`src/rtl/rob_wb_arbiter_if.sv`:
```
// Bundles the ALU writeback, load writeback and ROB writeback handshakes.
// The slave modport is the arbiter's view of the bundle.
interface rob_wb_arbiter_if #(
  parameter int DATA_WIDTH   = 32,
  parameter int ROB_ID_WIDTH = 4,
  parameter int ADDR_WIDTH   = 32
) ();
  logic                    alu_wb_valid;
  logic                    alu_wb_ready;
  logic [ROB_ID_WIDTH-1:0] alu_wb_rob_id;
  logic [DATA_WIDTH-1:0]   alu_wb_reg_data;
  logic                    alu_wb_npc_valid;
  logic                    alu_wb_mispred;
  logic [ADDR_WIDTH-1:0]   alu_wb_npc;

  logic                    ld_wb_valid;
  logic                    ld_wb_ready;
  logic [ROB_ID_WIDTH-1:0] ld_wb_rob_id;
  logic [DATA_WIDTH-1:0]   ld_wb_reg_data;

  logic                    rob_wb_ready;
  logic                    rob_wb_valid;
  logic                    rob_wb_src;
  logic [ROB_ID_WIDTH-1:0] rob_wb_rob_id;
  logic [DATA_WIDTH-1:0]   rob_wb_reg_data;
  logic                    rob_wb_npc_valid;
  logic                    rob_wb_mispred;
  logic [ADDR_WIDTH-1:0]   rob_wb_npc;

  modport slave (
    input  alu_wb_valid, alu_wb_rob_id, alu_wb_reg_data, alu_wb_npc_valid,
           alu_wb_mispred, alu_wb_npc,
    input  ld_wb_valid, ld_wb_rob_id, ld_wb_reg_data,
    input  rob_wb_ready,
    output alu_wb_ready, ld_wb_ready,
    output rob_wb_valid, rob_wb_src, rob_wb_rob_id, rob_wb_reg_data,
           rob_wb_npc_valid, rob_wb_mispred, rob_wb_npc
  );

  modport master (
    output alu_wb_valid, alu_wb_rob_id, alu_wb_reg_data, alu_wb_npc_valid,
           alu_wb_mispred, alu_wb_npc,
    output ld_wb_valid, ld_wb_rob_id, ld_wb_reg_data,
    output rob_wb_ready,
    input  alu_wb_ready, ld_wb_ready,
    input  rob_wb_valid, rob_wb_src, rob_wb_rob_id, rob_wb_reg_data,
           rob_wb_npc_valid, rob_wb_mispred, rob_wb_npc
  );
endinterface

```
`src/rtl/rob_wb_arbiter.sv`:
```
// Shares the single ROB writeback port between ALU and load writebacks.
// Each source has a 2-entry FIFO; loads win unless the ALU has been starved.
module rob_wb_arbiter #(
  parameter int DATA_WIDTH   = 32,
  parameter int ROB_ID_WIDTH = 4,
  parameter int ADDR_WIDTH   = 32,
  parameter int STARVE_LIMIT = 3
) (
  input  logic                  clk,
  input  logic                  rst_sH,
  input  logic                  flush,
  rob_wb_arbiter_if.slave       wb
);

  localparam int SW = $clog2(STARVE_LIMIT + 1);

  typedef struct packed {
    logic [ROB_ID_WIDTH-1:0] rob_id;
    logic [DATA_WIDTH-1:0]   data;
    logic                    npc_valid;
    logic                    mispred;
    logic [ADDR_WIDTH-1:0]   npc;
  } alu_ent_t;

  typedef struct packed {
    logic [ROB_ID_WIDTH-1:0] rob_id;
    logic [DATA_WIDTH-1:0]   data;
  } ld_ent_t;

  alu_ent_t alu_mem_q [2];
  ld_ent_t  ld_mem_q  [2];

  logic          alu_wr_q, alu_wr_d, alu_rd_q, alu_rd_d;
  logic [1:0]    alu_cnt_q, alu_cnt_d;
  logic          ld_wr_q, ld_wr_d, ld_rd_q, ld_rd_d;
  logic [1:0]    ld_cnt_q, ld_cnt_d;
  logic [SW-1:0] starve_q, starve_d;

  logic     alu_rdy, ld_rdy, alu_ne, ld_ne;
  logic     alu_enq, ld_enq, alu_deq, ld_deq;
  logic     starved, grant_ld, grant_alu, out_valid;
  alu_ent_t alu_head;
  ld_ent_t  ld_head;

  // Ready looks only at the registered count, so a full queue never passes through.
  assign alu_rdy   = (alu_cnt_q != 2'd2) & ~flush & ~rst_sH;
  assign ld_rdy    = (ld_cnt_q  != 2'd2) & ~flush & ~rst_sH;
  assign alu_ne    = (alu_cnt_q != 2'd0);
  assign ld_ne     = (ld_cnt_q  != 2'd0);
  assign alu_enq   = wb.alu_wb_valid & alu_rdy;
  assign ld_enq    = wb.ld_wb_valid  & ld_rdy;

  assign starved   = alu_ne & (starve_q == SW'(STARVE_LIMIT));
  assign grant_ld  = ld_ne & ~starved;
  assign grant_alu = alu_ne & ~grant_ld;
  assign out_valid = (alu_ne | ld_ne) & ~flush & ~rst_sH;
  assign alu_deq   = out_valid & grant_alu & wb.rob_wb_ready;
  assign ld_deq    = out_valid & grant_ld  & wb.rob_wb_ready;

  assign alu_head  = alu_mem_q[alu_rd_q];
  assign ld_head   = ld_mem_q[ld_rd_q];

  assign wb.alu_wb_ready = alu_rdy;
  assign wb.ld_wb_ready  = ld_rdy;

  always_comb begin
    alu_wr_d  = alu_wr_q;
    alu_rd_d  = alu_rd_q;
    alu_cnt_d = alu_cnt_q;
    ld_wr_d   = ld_wr_q;
    ld_rd_d   = ld_rd_q;
    ld_cnt_d  = ld_cnt_q;
    starve_d  = starve_q;

    if (alu_enq) alu_wr_d = ~alu_wr_q;
    if (alu_deq) alu_rd_d = ~alu_rd_q;
    case ({alu_enq, alu_deq})
      2'b10:   alu_cnt_d = alu_cnt_q + 2'd1;
      2'b01:   alu_cnt_d = alu_cnt_q - 2'd1;
      default: alu_cnt_d = alu_cnt_q;
    endcase

    if (ld_enq) ld_wr_d = ~ld_wr_q;
    if (ld_deq) ld_rd_d = ~ld_rd_q;
    case ({ld_enq, ld_deq})
      2'b10:   ld_cnt_d = ld_cnt_q + 2'd1;
      2'b01:   ld_cnt_d = ld_cnt_q - 2'd1;
      default: ld_cnt_d = ld_cnt_q;
    endcase

    // Count only lost arbitrations that actually retired a load.
    if (!alu_ne || alu_deq) begin
      starve_d = '0;
    end else if (ld_deq && (starve_q != SW'(STARVE_LIMIT))) begin
      starve_d = starve_q + SW'(1);
    end

    if (flush) begin
      alu_wr_d  = 1'b0;
      alu_rd_d  = 1'b0;
      alu_cnt_d = 2'd0;
      ld_wr_d   = 1'b0;
      ld_rd_d   = 1'b0;
      ld_cnt_d  = 2'd0;
      starve_d  = '0;
    end
  end

  always_ff @(posedge clk) begin
    if (rst_sH) begin
      alu_wr_q  <= 1'b0;
      alu_rd_q  <= 1'b0;
      alu_cnt_q <= 2'd0;
      ld_wr_q   <= 1'b0;
      ld_rd_q   <= 1'b0;
      ld_cnt_q  <= 2'd0;
      starve_q  <= '0;
    end else begin
      alu_wr_q  <= alu_wr_d;
      alu_rd_q  <= alu_rd_d;
      alu_cnt_q <= alu_cnt_d;
      ld_wr_q   <= ld_wr_d;
      ld_rd_q   <= ld_rd_d;
      ld_cnt_q  <= ld_cnt_d;
      starve_q  <= starve_d;
    end
  end

  // Storage needs no reset: the counts alone decide what is visible.
  always_ff @(posedge clk) begin
    if (alu_enq) begin
      alu_mem_q[alu_wr_q] <= '{rob_id:    wb.alu_wb_rob_id,
                               data:      wb.alu_wb_reg_data,
                               npc_valid: wb.alu_wb_npc_valid,
                               mispred:   wb.alu_wb_mispred,
                               npc:       wb.alu_wb_npc};
    end
    if (ld_enq) begin
      ld_mem_q[ld_wr_q] <= '{rob_id: wb.ld_wb_rob_id,
                             data:   wb.ld_wb_reg_data};
    end
  end

  always_comb begin
    wb.rob_wb_valid     = out_valid;
    wb.rob_wb_src       = 1'b0;
    wb.rob_wb_rob_id    = '0;
    wb.rob_wb_reg_data  = '0;
    wb.rob_wb_npc_valid = 1'b0;
    wb.rob_wb_mispred   = 1'b0;
    wb.rob_wb_npc       = '0;
    if (out_valid) begin
      if (grant_ld) begin
        wb.rob_wb_src      = 1'b1;
        wb.rob_wb_rob_id   = ld_head.rob_id;
        wb.rob_wb_reg_data = ld_head.data;
      end else if (grant_alu) begin
        wb.rob_wb_rob_id    = alu_head.rob_id;
        wb.rob_wb_reg_data  = alu_head.data;
        wb.rob_wb_npc_valid = alu_head.npc_valid;
        wb.rob_wb_mispred   = alu_head.mispred;
        wb.rob_wb_npc       = alu_head.npc;
      end
    end
  end

endmodule

```
`src/flat_wrapper.sv`:
```
// flat-port wrapper written by rule: the top's interface ports become plain ports
module rob_wb_arbiter_flat 
#(
  parameter int DATA_WIDTH   = 32,
  parameter int ROB_ID_WIDTH = 4,
  parameter int ADDR_WIDTH   = 32,
  parameter int STARVE_LIMIT = 3
)
  (clk, rst_sH, flush, wb_alu_wb_valid, wb_alu_wb_rob_id, wb_alu_wb_reg_data, wb_alu_wb_npc_valid, wb_alu_wb_mispred, wb_alu_wb_npc, wb_ld_wb_valid, wb_ld_wb_rob_id, wb_ld_wb_reg_data, wb_rob_wb_ready, wb_alu_wb_ready, wb_ld_wb_ready, wb_rob_wb_valid, wb_rob_wb_src, wb_rob_wb_rob_id, wb_rob_wb_reg_data, wb_rob_wb_npc_valid, wb_rob_wb_mispred, wb_rob_wb_npc);
  rob_wb_arbiter_if #(.DATA_WIDTH(DATA_WIDTH), .ROB_ID_WIDTH(ROB_ID_WIDTH), .ADDR_WIDTH(ADDR_WIDTH)) wb_i ();
  input  logic clk;
  input  logic rst_sH;
  input  logic flush;
  input wire logic [$bits(wb_i.alu_wb_valid)-1:0] wb_alu_wb_valid;
  input wire logic [$bits(wb_i.alu_wb_rob_id)-1:0] wb_alu_wb_rob_id;
  input wire logic [$bits(wb_i.alu_wb_reg_data)-1:0] wb_alu_wb_reg_data;
  input wire logic [$bits(wb_i.alu_wb_npc_valid)-1:0] wb_alu_wb_npc_valid;
  input wire logic [$bits(wb_i.alu_wb_mispred)-1:0] wb_alu_wb_mispred;
  input wire logic [$bits(wb_i.alu_wb_npc)-1:0] wb_alu_wb_npc;
  input wire logic [$bits(wb_i.ld_wb_valid)-1:0] wb_ld_wb_valid;
  input wire logic [$bits(wb_i.ld_wb_rob_id)-1:0] wb_ld_wb_rob_id;
  input wire logic [$bits(wb_i.ld_wb_reg_data)-1:0] wb_ld_wb_reg_data;
  input wire logic [$bits(wb_i.rob_wb_ready)-1:0] wb_rob_wb_ready;
  output wire logic [$bits(wb_i.alu_wb_ready)-1:0] wb_alu_wb_ready;
  output wire logic [$bits(wb_i.ld_wb_ready)-1:0] wb_ld_wb_ready;
  output wire logic [$bits(wb_i.rob_wb_valid)-1:0] wb_rob_wb_valid;
  output wire logic [$bits(wb_i.rob_wb_src)-1:0] wb_rob_wb_src;
  output wire logic [$bits(wb_i.rob_wb_rob_id)-1:0] wb_rob_wb_rob_id;
  output wire logic [$bits(wb_i.rob_wb_reg_data)-1:0] wb_rob_wb_reg_data;
  output wire logic [$bits(wb_i.rob_wb_npc_valid)-1:0] wb_rob_wb_npc_valid;
  output wire logic [$bits(wb_i.rob_wb_mispred)-1:0] wb_rob_wb_mispred;
  output wire logic [$bits(wb_i.rob_wb_npc)-1:0] wb_rob_wb_npc;
  assign wb_i.alu_wb_valid = wb_alu_wb_valid;
  assign wb_i.alu_wb_rob_id = wb_alu_wb_rob_id;
  assign wb_i.alu_wb_reg_data = wb_alu_wb_reg_data;
  assign wb_i.alu_wb_npc_valid = wb_alu_wb_npc_valid;
  assign wb_i.alu_wb_mispred = wb_alu_wb_mispred;
  assign wb_i.alu_wb_npc = wb_alu_wb_npc;
  assign wb_i.ld_wb_valid = wb_ld_wb_valid;
  assign wb_i.ld_wb_rob_id = wb_ld_wb_rob_id;
  assign wb_i.ld_wb_reg_data = wb_ld_wb_reg_data;
  assign wb_i.rob_wb_ready = wb_rob_wb_ready;
  assign wb_alu_wb_ready = wb_i.alu_wb_ready;
  assign wb_ld_wb_ready = wb_i.ld_wb_ready;
  assign wb_rob_wb_valid = wb_i.rob_wb_valid;
  assign wb_rob_wb_src = wb_i.rob_wb_src;
  assign wb_rob_wb_rob_id = wb_i.rob_wb_rob_id;
  assign wb_rob_wb_reg_data = wb_i.rob_wb_reg_data;
  assign wb_rob_wb_npc_valid = wb_i.rob_wb_npc_valid;
  assign wb_rob_wb_mispred = wb_i.rob_wb_mispred;
  assign wb_rob_wb_npc = wb_i.rob_wb_npc;
  rob_wb_arbiter #(.DATA_WIDTH(DATA_WIDTH), .ROB_ID_WIDTH(ROB_ID_WIDTH), .ADDR_WIDTH(ADDR_WIDTH), .STARVE_LIMIT(STARVE_LIMIT)) u_core (.clk(clk), .rst_sH(rst_sH), .flush(flush), .wb(wb_i));
endmodule
```
`config.mk`:
```
export PLATFORM = asap7
export DESIGN_NAME = rob_wb_arbiter_flat
export DESIGN_NICKNAME = d
export VERILOG_FILES = /design/src/rtl/rob_wb_arbiter_if.sv /design/src/rtl/rob_wb_arbiter.sv /design/src/flat_wrapper.sv
export SDC_FILE = /design/constraint.sdc
export NUM_CORES = 1
export LEC_CHECK = 0
export BUFFER_PORTS_ARGS = -buffer_cell BUFx2_ASAP7_75t_R
export CORE_MARGIN = 1.2
export CORE_UTILIZATION = 45
export CORNER = BC
export CTS_BUF_LIST = BUFx4_ASAP7_75t_R
export DETAILED_ROUTE_END_ITERATION = 12
export PLACE_DENSITY_LB_ADDON = 0.2
export SYNTH_ARGS = -nofsm -noshare
export SYNTH_HDL_FRONTEND = slang
export SYNTH_SLANG_ARGS = --single-unit
```
`constraint.sdc`:
```
# times in ps, capacitances in fF
create_clock -name clk -period 240 [get_ports clk]
set_input_delay 24 -clock clk [delete_from_list [all_inputs] [get_ports clk]]
set_output_delay 24 -clock clk [all_outputs]
set_load 2 [all_outputs]
```
==> impl_metrics.ini, run 1 <==
[final_layout]
areaGrowthSynthToFinish_pct = 30.7
fin_nets = 1821
diodes = 0
fin_area_um2 = 200
drive_above_1_share_pct = 51.0

[timing]
fin_ws_ps = -32.1
post-route-period-util_pct = 113
period_minus_slack_ps = 272
finalSetupViolCount = 70
skew_ps = 4.32
fin_tns_setup_ps = -1835
rsz0062_at_grt = true
max_slew_margin_pct = 57.4
hold_viol_final = 0
hold_ws_ps = 3.03
fmax_mhz = 3680
worst_slew_pin_slew_ps = 136
drv_slew = 0

[run_status]
status = finished with violations
violations = setup timing

[drt]
via_per_inst = 6.83
ant_nets = 0
vias = 12732
wire_per_inst_um = 2.01
drc = 0
initialDrtViolationCount = 365
wl_mm = 3.75
dr.pass1.iters = 5

[critical_path]
crit_fanout = 9
r2r_slack_ps = 7
crit_start = u_core.alu_cnt_q[0]
critPathRequiredTime_ps = 216
critPathArrivalTime_ps = 248
criticalPathCategory = register to primary output
cp-start-kind = register
cp-end-kind = primary output
rr_worst_depth = 9
timing.rr.start = u_core.alu_cnt_q[0]
r2r-end = u_core.alu_mem_q[0][12]

[place]
dp_hpwl_mm = 2.33
gp_congestion = 0.554
dpl_cell_area_um2 = 165
io_buffers = 185

[grt]
grt_pass1_wl_mm = 5.74
grt_max_degree = 71
grt_pass1_vias = 11590
overflow = 0
grtUsageTotal_pct = 10.0

[floorplan]
core_area_um2 = 332
die_x_um = 20.8
core.rowCount = 67
design.die.area_um2 = 435
ios = 186
die-height_um = 20.8
start_util_pct = 46.1

[yosys]
synthArstFlopShare_pct = 0
synthesis.nets = 1291
netlist-cell-type-count = 35
synth_seq_cells = 224
synth.most_common_cell = DFFHQNx1
yosys.area.top_type = DFFHQNx1
ys_seq_area_share_pct = 42.7
syn-cell-area_um2 = 153
yosysWarnings = 1
synth_cells = 1179
postSynthAreaPerCell_um2 = 0.130
synth_common_cells = DFFHQNx1 (224), AO21x1 (178), INVx1 (114)
ys_top_cells_by_area = DFFHQNx1 (43%), AO21x1 (10%), AOI21x1 (8.1%), NAND2x1 (6.1%), OA211x2 (5.6%)
ys.flop_type = DFFHQNx1
synth_top_area_share_pct = 42.7

[clock_tree]
root_buffer = BUFx4
cts_sinks = 224
worstSkewPairLatency_ps = 68
tritoncts = built
htreeDepth = 2
clockBufferDepth = 3
numCtsBuffers = 40
clk_pin_slew_ps = 14

[min_path]
hold_start = wb_alu_wb_npc[26]
min_path_cells = 5
hp-class = input port to register
holdPathEnd = u_core.alu_mem_q[1][26]

[power]
p_leak_nw = 129
total_power_mw = 3.94
ir_worst_vdd_v = 0.00422
powerDensity_nw_per_um2 = 19700

[flow_run]
max-cap-violations = 0
## timing repair
item                       in CTS  in global routing
gates cloned                    4                  0
setup buffers                  12                  1
resized for setup              60                 14
hold endpoints to repair      219                 44
pin swaps                       3                  0
setup endpoints to repair      70                 70
hold buffers                  303                 51
## state kept, by name, summed over array words and instances, names as in the netlist, named ones only
register / flops
u_core.alu_wr_q: 1
u_core.ld_mem_q: 72
u_core.alu_rd_q: 1
u_core.starve_q: 2
u_core.alu_mem_q: 140
u_core.ld_wr_q: 1
u_core.alu_cnt_q: 2
u_core.ld_cnt_q: 2
u_core.ld_rd_q: 1
## power by group
| group | total [mW] | internal, mW | switching (mW) | leakage [nW] |
|---|---|---|---|---|
| registers | 1.92 | 1.77 | 0.150 | 35.9 |
| logic | 0.929 | 0.565 | 0.364 | 88.1 |
| clock network | 1.09 | 0.570 | 0.520 | 4.62 |
## worst max path at each step
stage | depth (start not counted) | slack, ps | end
after floorplan | 5 | 50 | wb_rob_wb_reg_data[0]
after global placement | 6 | 21 | wb_rob_wb_rob_id[3]
after detailed placement | 5 | 18 | wb_rob_wb_reg_data[3]
after CTS | 6 | -33 | wb_rob_wb_rob_id[1]
after global routing | 6 | -42 | wb_rob_wb_reg_data[6]
final | 6 | -32 | wb_rob_wb_rob_id[1]
## through the flow
stage,utilization (%),setup WS (ps),instances
2_1_floorplan,-,50.4,1179
3_3_place_gp,49.7,21.4,1430
3_5_place_dp,49.7,18.2,1430
4_1_cts,59.0,-33.2,1813
5_1_grt,60.3,-42.5,1865
6_report,60.3,-32.1,1865
## kinds of logic (layout without fill, tap and decap cells)
family | after synthesis | after routing | share of synthesized area [%]
buf+inv | 223 | 775 | 9.91
simple gates | 246 | 246 | 14.5
compound gates | 483 | 483 | 32.6
flops | 224 | 224 | 42.7
xor+xnor | 3 | 3 | 0.314
## layout by cell type, fill, tap and decap left out, types with 2 or more instances in the layout
cell	instances
AND2x2	10
AND2x4	3
AND3x1	76
AO21x1	178
AO21x2	36
AO221x1	2
AOI211x1	4
AOI21x1	106
BUFx2	489
BUFx3	74
BUFx4	57
BUFx4f	3
BUFx6f	29
DFFHQNx1	219
DFFHQNx2	4
INVx1	112
INVx2	9
NAND2x1	107
NOR2x1	2
NOR2x2	3
OA211x2	74
OA21x2	78
OAI21x1	3
OR2x2	2
OR3x1	37
XOR2x2	2
## worst max-delay path, cell delays in order (launching register included)
cell and delay, ps:
DFFHQNx2 44, AOI211x1 25, NOR3x2 24, BUFx3 22
OA211x2 29, AO21x2 19, BUFx2 15
## metal layers
layer | track usage (%) | vias up | part of all wire (%) | routed length (µm)
M1 | - | 5082 | - | -
M2 | 23.6 | 6758 | 40 | 1480
M3 | 19.5 | 740 | 46 | 1730
M4 | 3.15 | 152 | 10 | 393
M5 | 2.76 | 0 | 3.7 | 140
M6 | 0 | 0 | 0 | 0
M7 | 0 | - | 0 | 0
## cell type report
type                    instances  area (µm²)
clock buffers                  57        5.82
clock inverters                 7       0.452
fillers                      1777         132
inverters                     116        5.15
multi-input cells             732        72.7
flip-flops and latches        224        65.4
well taps                     134        3.91
repair buffers                595        46.7
No activity file was read; power rests on OpenSTA's default activity.
==> run 2, diff against run 1 <==
- CTS_CLUSTER_DIAMETER: not set -> 10
- clock period: 240 -> 310 ps (I/O delays scaled with it)
==> impl_metrics.ini, run 2 (synthesis gave the netlist of run 1 again) <==
[final_layout]
reg_top3 = u_core.alu_mem_q (140), u_core.ld_mem_q (72)
drive_above_1_share_pct = 48.8
num-fill-cells = 1805
largest_reg_flops = 140
areaGrowthSynthToFinish_pct = 26.2
fin_nets = 1752
final_cell_mix = BUFx2 (500), DFFHQNx1 (219), AO21x1 (178), INVx1 (113), NAND2x1 (107)
largest-register = u_core.alu_mem_q
fin_area_um2 = 193
multiInputGateArea_um2 = 73.2
regArea_um2 = 65.4
final_common_cell = BUFx2
diodes = 0
final_core_util_pct = 58.2

[timing]
worst_slew_pin_slew_ps = 149
hold_viol_final = 0
max_slew_margin_pct = 53.4
post-route-period-util_pct = 95.3
drv_slew = 0
rsz0062_at_grt = false
skew_ps = 3.95
period_minus_slack_ps = 295
fmax_mhz = 3380
fin_tns_setup_ps = 0
finalSetupViolCount = 0
hold_ws_ps = 3.39

[floorplan]
die-height_um = 20.8
start_util_pct = 46.1
design.die.area_um2 = 435
core.rowCount = 67
ios = 186
die_x_um = 20.8
core_area_um2 = 332

[critical_path]
critPathRequiredTime_ps = 279
r2r_slack_ps = 77
timing.rr.start = u_core.alu_cnt_q[0]
cp-start-kind = register
critPathArrivalTime_ps = 264
r2r-end = u_core.alu_mem_q[0][22]
crit_fanout = 54
rr_worst_depth = 6
crit_path_end = wb_rob_wb_reg_data[4]
cp-end-kind = primary output
criticalPathCategory = register to primary output

[drt]
via_per_inst = 7.02
drc = 0
m4_length_um = 372
initialDrtViolationCount = 209
route.m3.wl_mm = 1.68
wire_per_inst_um = 2.08
dr.pass1.iters = 4
vias = 12618
wl_mm = 3.73
wl_m2_mm = 1.52
ant_nets = 0

[grt]
overflow = 0
grt_pass1_wl_mm = 5.73
use_m4_pct = 2.90
grtUsagem2_pct = 24.3
grt_pass1_vias = 11480
grt_max_degree = 72
grt_use_m3_pct = 19.0
grtUsageTotal_pct = 10.0
grt-busiest-layer = M2

[power]
switchingPower_uw = 782
total_power_mw = 3.04
p_int_mw = 2.26
p_seq_share_pct = 48.8
power.share.switching_pct = 25.7
p_leak_nw = 120
powerDensity_nw_per_um2 = 15700
comb_power_share_pct = 22.3
clkPwrFrac_pct = 28.9
ir_worst_vdd_v = 0.00348

[run_status]
status = complete, no violations

[clock_tree]
clk_pin_slew_ps = 13
numCtsBuffers = 40
htreeDepth = 2
cts_sinks = 224
clockBufferDepth = 3
tritoncts = built
worstSkewPairLatency_ps = 68
root_buffer = BUFx4

[place]
dpl_cell_area_um2 = 163
io_buffers = 185
dp_hpwl_mm = 2.20
gp_congestion = 0.548

[min_path]
hp-class = input port to register

[flow_run]
max-cap-violations = 0
-- run 2: changes by cell type in the layout (fill, tap and decap cells not counted), moves of 3 or more --
cell,before,now
BUFx6f,29,11
BUFx3,74,12
BUFx4,57,64
BUFx4f,3,0
INVx2,9,4
BUFx2,489,500
-- run 2: area by class of cell --
type | count | area share [%]
Multi-Input combinational cell | 735 | 37.9
Sequential cell | 224 | 33.8
Timing Repair Buffer | 523 | 20.2
Clock buffer | 64 | 3.38
Inverter | 116 | 2.65
Tap cell | 134 | 2.02
Clock inverter | 1 | 0.0302
-- run 2: metal layers --
layer / part of all wire (%) / up-vias
M4: 10 / 154
M5: 4.2 / 0
M2: 41 / 6727
M6: 0 / 0
M7: 0 / -
M1: - / 4950
M3: 45 / 787
-- run 2: metrics by stage --
step                instances  setup slack [ps]
floorplan                1179               113
global placement         1408              55.1
detailed placement       1408              50.6
CTS                      1779              4.99
global route             1797              5.16
finish                   1797              14.5
-- run 2: power groups by stage --
stage / logic (mW) / registers [mW] / clock network, mW
5_1_grt: 0.710 / 1.50 / 0.923
3_3_place_gp: 0.524 / 1.52 / 0
6_report: 0.678 / 1.49 / 0.880
3_5_place_dp: 0.524 / 1.52 / 0
4_1_cts: 0.667 / 1.49 / 0.885
2_1_floorplan: 0.451 / 1.51 / 0
-- run 2: how the worst min path moves through the flow --
stage | startpoint | cells after the start | slack, ps | to
after floorplan | wb_rob_wb_ready | 1 | 32 | u_core.starve_q[0]
after global placement | u_core.alu_mem_q[1][6] | 2 | 45 | u_core.alu_mem_q[1][6]
after detailed placement | u_core.alu_mem_q[1][22] | 2 | 45 | u_core.alu_mem_q[1][22]
after CTS | wb_alu_wb_reg_data[25] | 4 | 0.05 | u_core.alu_mem_q[0][59]
after global routing | wb_ld_wb_rob_id[1] | 4 | 0.05 | u_core.ld_mem_q[0][33]
final | wb_alu_wb_rob_id[1] | 4 | 3 | u_core.alu_mem_q[0][67]
-- run 2: worst max-delay path, stage by stage (launching register included) --
cell	delay, ps
DFFHQNx3	63
BUFx6f	26
NAND2x1	22
OA21x2	20
AO21x2	16
BUFx2	14
-- run 2: repair_timing --
item / in CTS / in global routing
hold endpoints to repair: 218 / 17
setup buffers: 5 / 1
resized for setup: 3 / 1
pin swaps: 2 / 0
hold buffers: 298 / 17
cloned: 3 / 0
setup endpoints to repair: 70 / 22
==> run 3, diff against run 2 <==
- clock period: 310 -> 350 ps (I/O delays scaled with it)
==> impl_metrics.ini, run 3 (synthesis gave the netlist of run 1 again) <==
[place]
dp_hpwl_mm = 2.20
io_buffers = 185
gp_congestion = 0.551
dp_slack_ps = 78.8
placedCellCount = 1407

[final_layout]
final_cell_mix = BUFx2 (424), DFFHQNx1 (220), AO21x1 (178), INVx1 (113), NAND2x1 (107)
largest_reg_flops = 140
reg_top3 = u_core.alu_mem_q (140), u_core.ld_mem_q (72)
regArea_um2 = 65.4
num-fill-cells = 1857
largest-register = u_core.alu_mem_q
fin_cells = 1712
fin_nets = 1668
multiInputGateArea_um2 = 72.8
final_common_cell = BUFx2
areaGrowthSynthToFinish_pct = 21.8
drive_above_1_share_pct = 46.1
diodes = 0

[critical_path]
cp_slowest_cell = DFFHQNx1
critPathMaxStageDelay_ps = 55
crit_fanout = 31
cp-start-kind = register
critPathRequiredTime_ps = 315
cp-end-kind = primary output
crit_chain = AOI211x1 > OA21x2 > BUFx3 > AO21x2 > BUFx2
criticalPathCategory = register to primary output
critPathArrivalTime_ps = 294

[grt]
grt_pass1_wl_mm = 5.45
grtUsageTotal_pct = 9.56
grt_max_degree = 72
overflow = 0
grt_pass1_vias = 10917

[drt]
ant_nets = 0
drc = 0
wl_mm = 3.57
via_per_inst = 7.03
initialDrtViolationCount = 315
vias = 12028
wire_per_inst_um = 2.09
dr.pass1.iters = 4

[timing]
skew_ps = 3.75
hold_ws_ps = 3.96
finalSetupViolCount = 0
max_slew_margin_pct = 37.3
post-route-period-util_pct = 94.1
fin_ws_ps = 20.5
hold_viol_final = 0
fmax_mhz = 3040
drv_slew = 0
fin_tns_setup_ps = 0
worst_slew_pin_slew_ps = 201
period_minus_slack_ps = 329
rsz0062_at_grt = false

[clock_tree]
cts_sinks = 224
htreeDepth = 2
worstSkewPairLatency_ps = 67
clockBufferDepth = 3
tritoncts = built
numCtsBuffers = 41
root_buffer = BUFx4
clk_pin_slew_ps = 13

[floorplan]
ios = 186
die_x_um = 20.8
design.die.area_um2 = 435
die-height_um = 20.8
core.rowCount = 67
core_area_um2 = 332
start_util_pct = 46.1

[run_status]
status = complete, no violations

[min_path]
hp-class = input port to register

[power]
powerDensity_nw_per_um2 = 14000
total_power_mw = 2.60
ir_worst_vdd_v = 0.00272
p_leak_nw = 116

[flow_run]
max-cap-violations = 0
==> run 3: cell types whose count changed in the layout (fill, tap and decap cells not counted), sizes merged <==
cell  before  now
NOR3       3    1
INV      117  120
BUF      587  501
==> run 3: timing repair <==
item                       4_1_cts  5_1_grt
hold buffers                   217       22
setup endpoints to repair        0       22
setup buffers                    0        0
hold endpoints to repair       214       23
gates resized for setup          0        0
==> run 3: worst max-delay path: cells and delay by family (launching register included) <==
| kind | cells | cell delay [ps] |
|---|---|---|
| buffers and inverters | 2 | 56 |
| flip-flops | 1 | 55 |
| AO/OA/AOI/OAI | 3 | 107 |
==> run 3: worst paths after layout <==
kind | from | end | slack (ps) | cells past startpoint
worst max-delay path | u_core.alu_cnt_q[1] | wb_rob_wb_reg_data[16] | 21 | 5
worst min-delay path | wb_alu_wb_reg_data[15] | u_core.alu_mem_q[1][49] | 4 | 4
worst max register to register | u_core.alu_cnt_q[0] | u_core.alu_mem_q[1][11] | 109 | 5
worst min register to register | u_core.alu_mem_q[1][27] | u_core.alu_mem_q[1][27] | 45 | 2
==> run 3: layout make-up <==
cell class / count / area share [%]
repair buffers: 440 / 17.7
flip-flops and latches: 224 / 35.0
multi-input cells: 733 / 39.0
clock inverters: 4 / 0.125
well taps: 134 / 2.09
inverters: 116 / 2.74
clock buffers: 61 / 3.34
==> run 3: metrics by stage <==
step / cell area (µm²) / utilization, %
after floorplan: 153 / -
after global placement: 163 / 49.0
after detailed placement: 163 / 49.0
after CTS: 185 / 55.7
after global routing: 187 / 56.2
final: 187 / 56.2
==> run 3: power by group <==
group	switching (mW)	internal (mW)	leakage, nW
Sequential	0.103	1.21	35.8
Combinational	0.215	0.306	75.3
Clock	0.352	0.414	4.77
Total	0.670	1.93	116
==> run 3: routing by layer <==
layer | up-vias | GRT usage [%] | wire length, µm
M5 | 0 | 2.89 | 156
M2 | 6430 | 23.3 | 1480
M7 | - | 0 | 0
M1 | 4778 | - | -
M6 | 0 | 0 | 0
M4 | 147 | 2.97 | 354
M3 | 673 | 17.7 | 1580
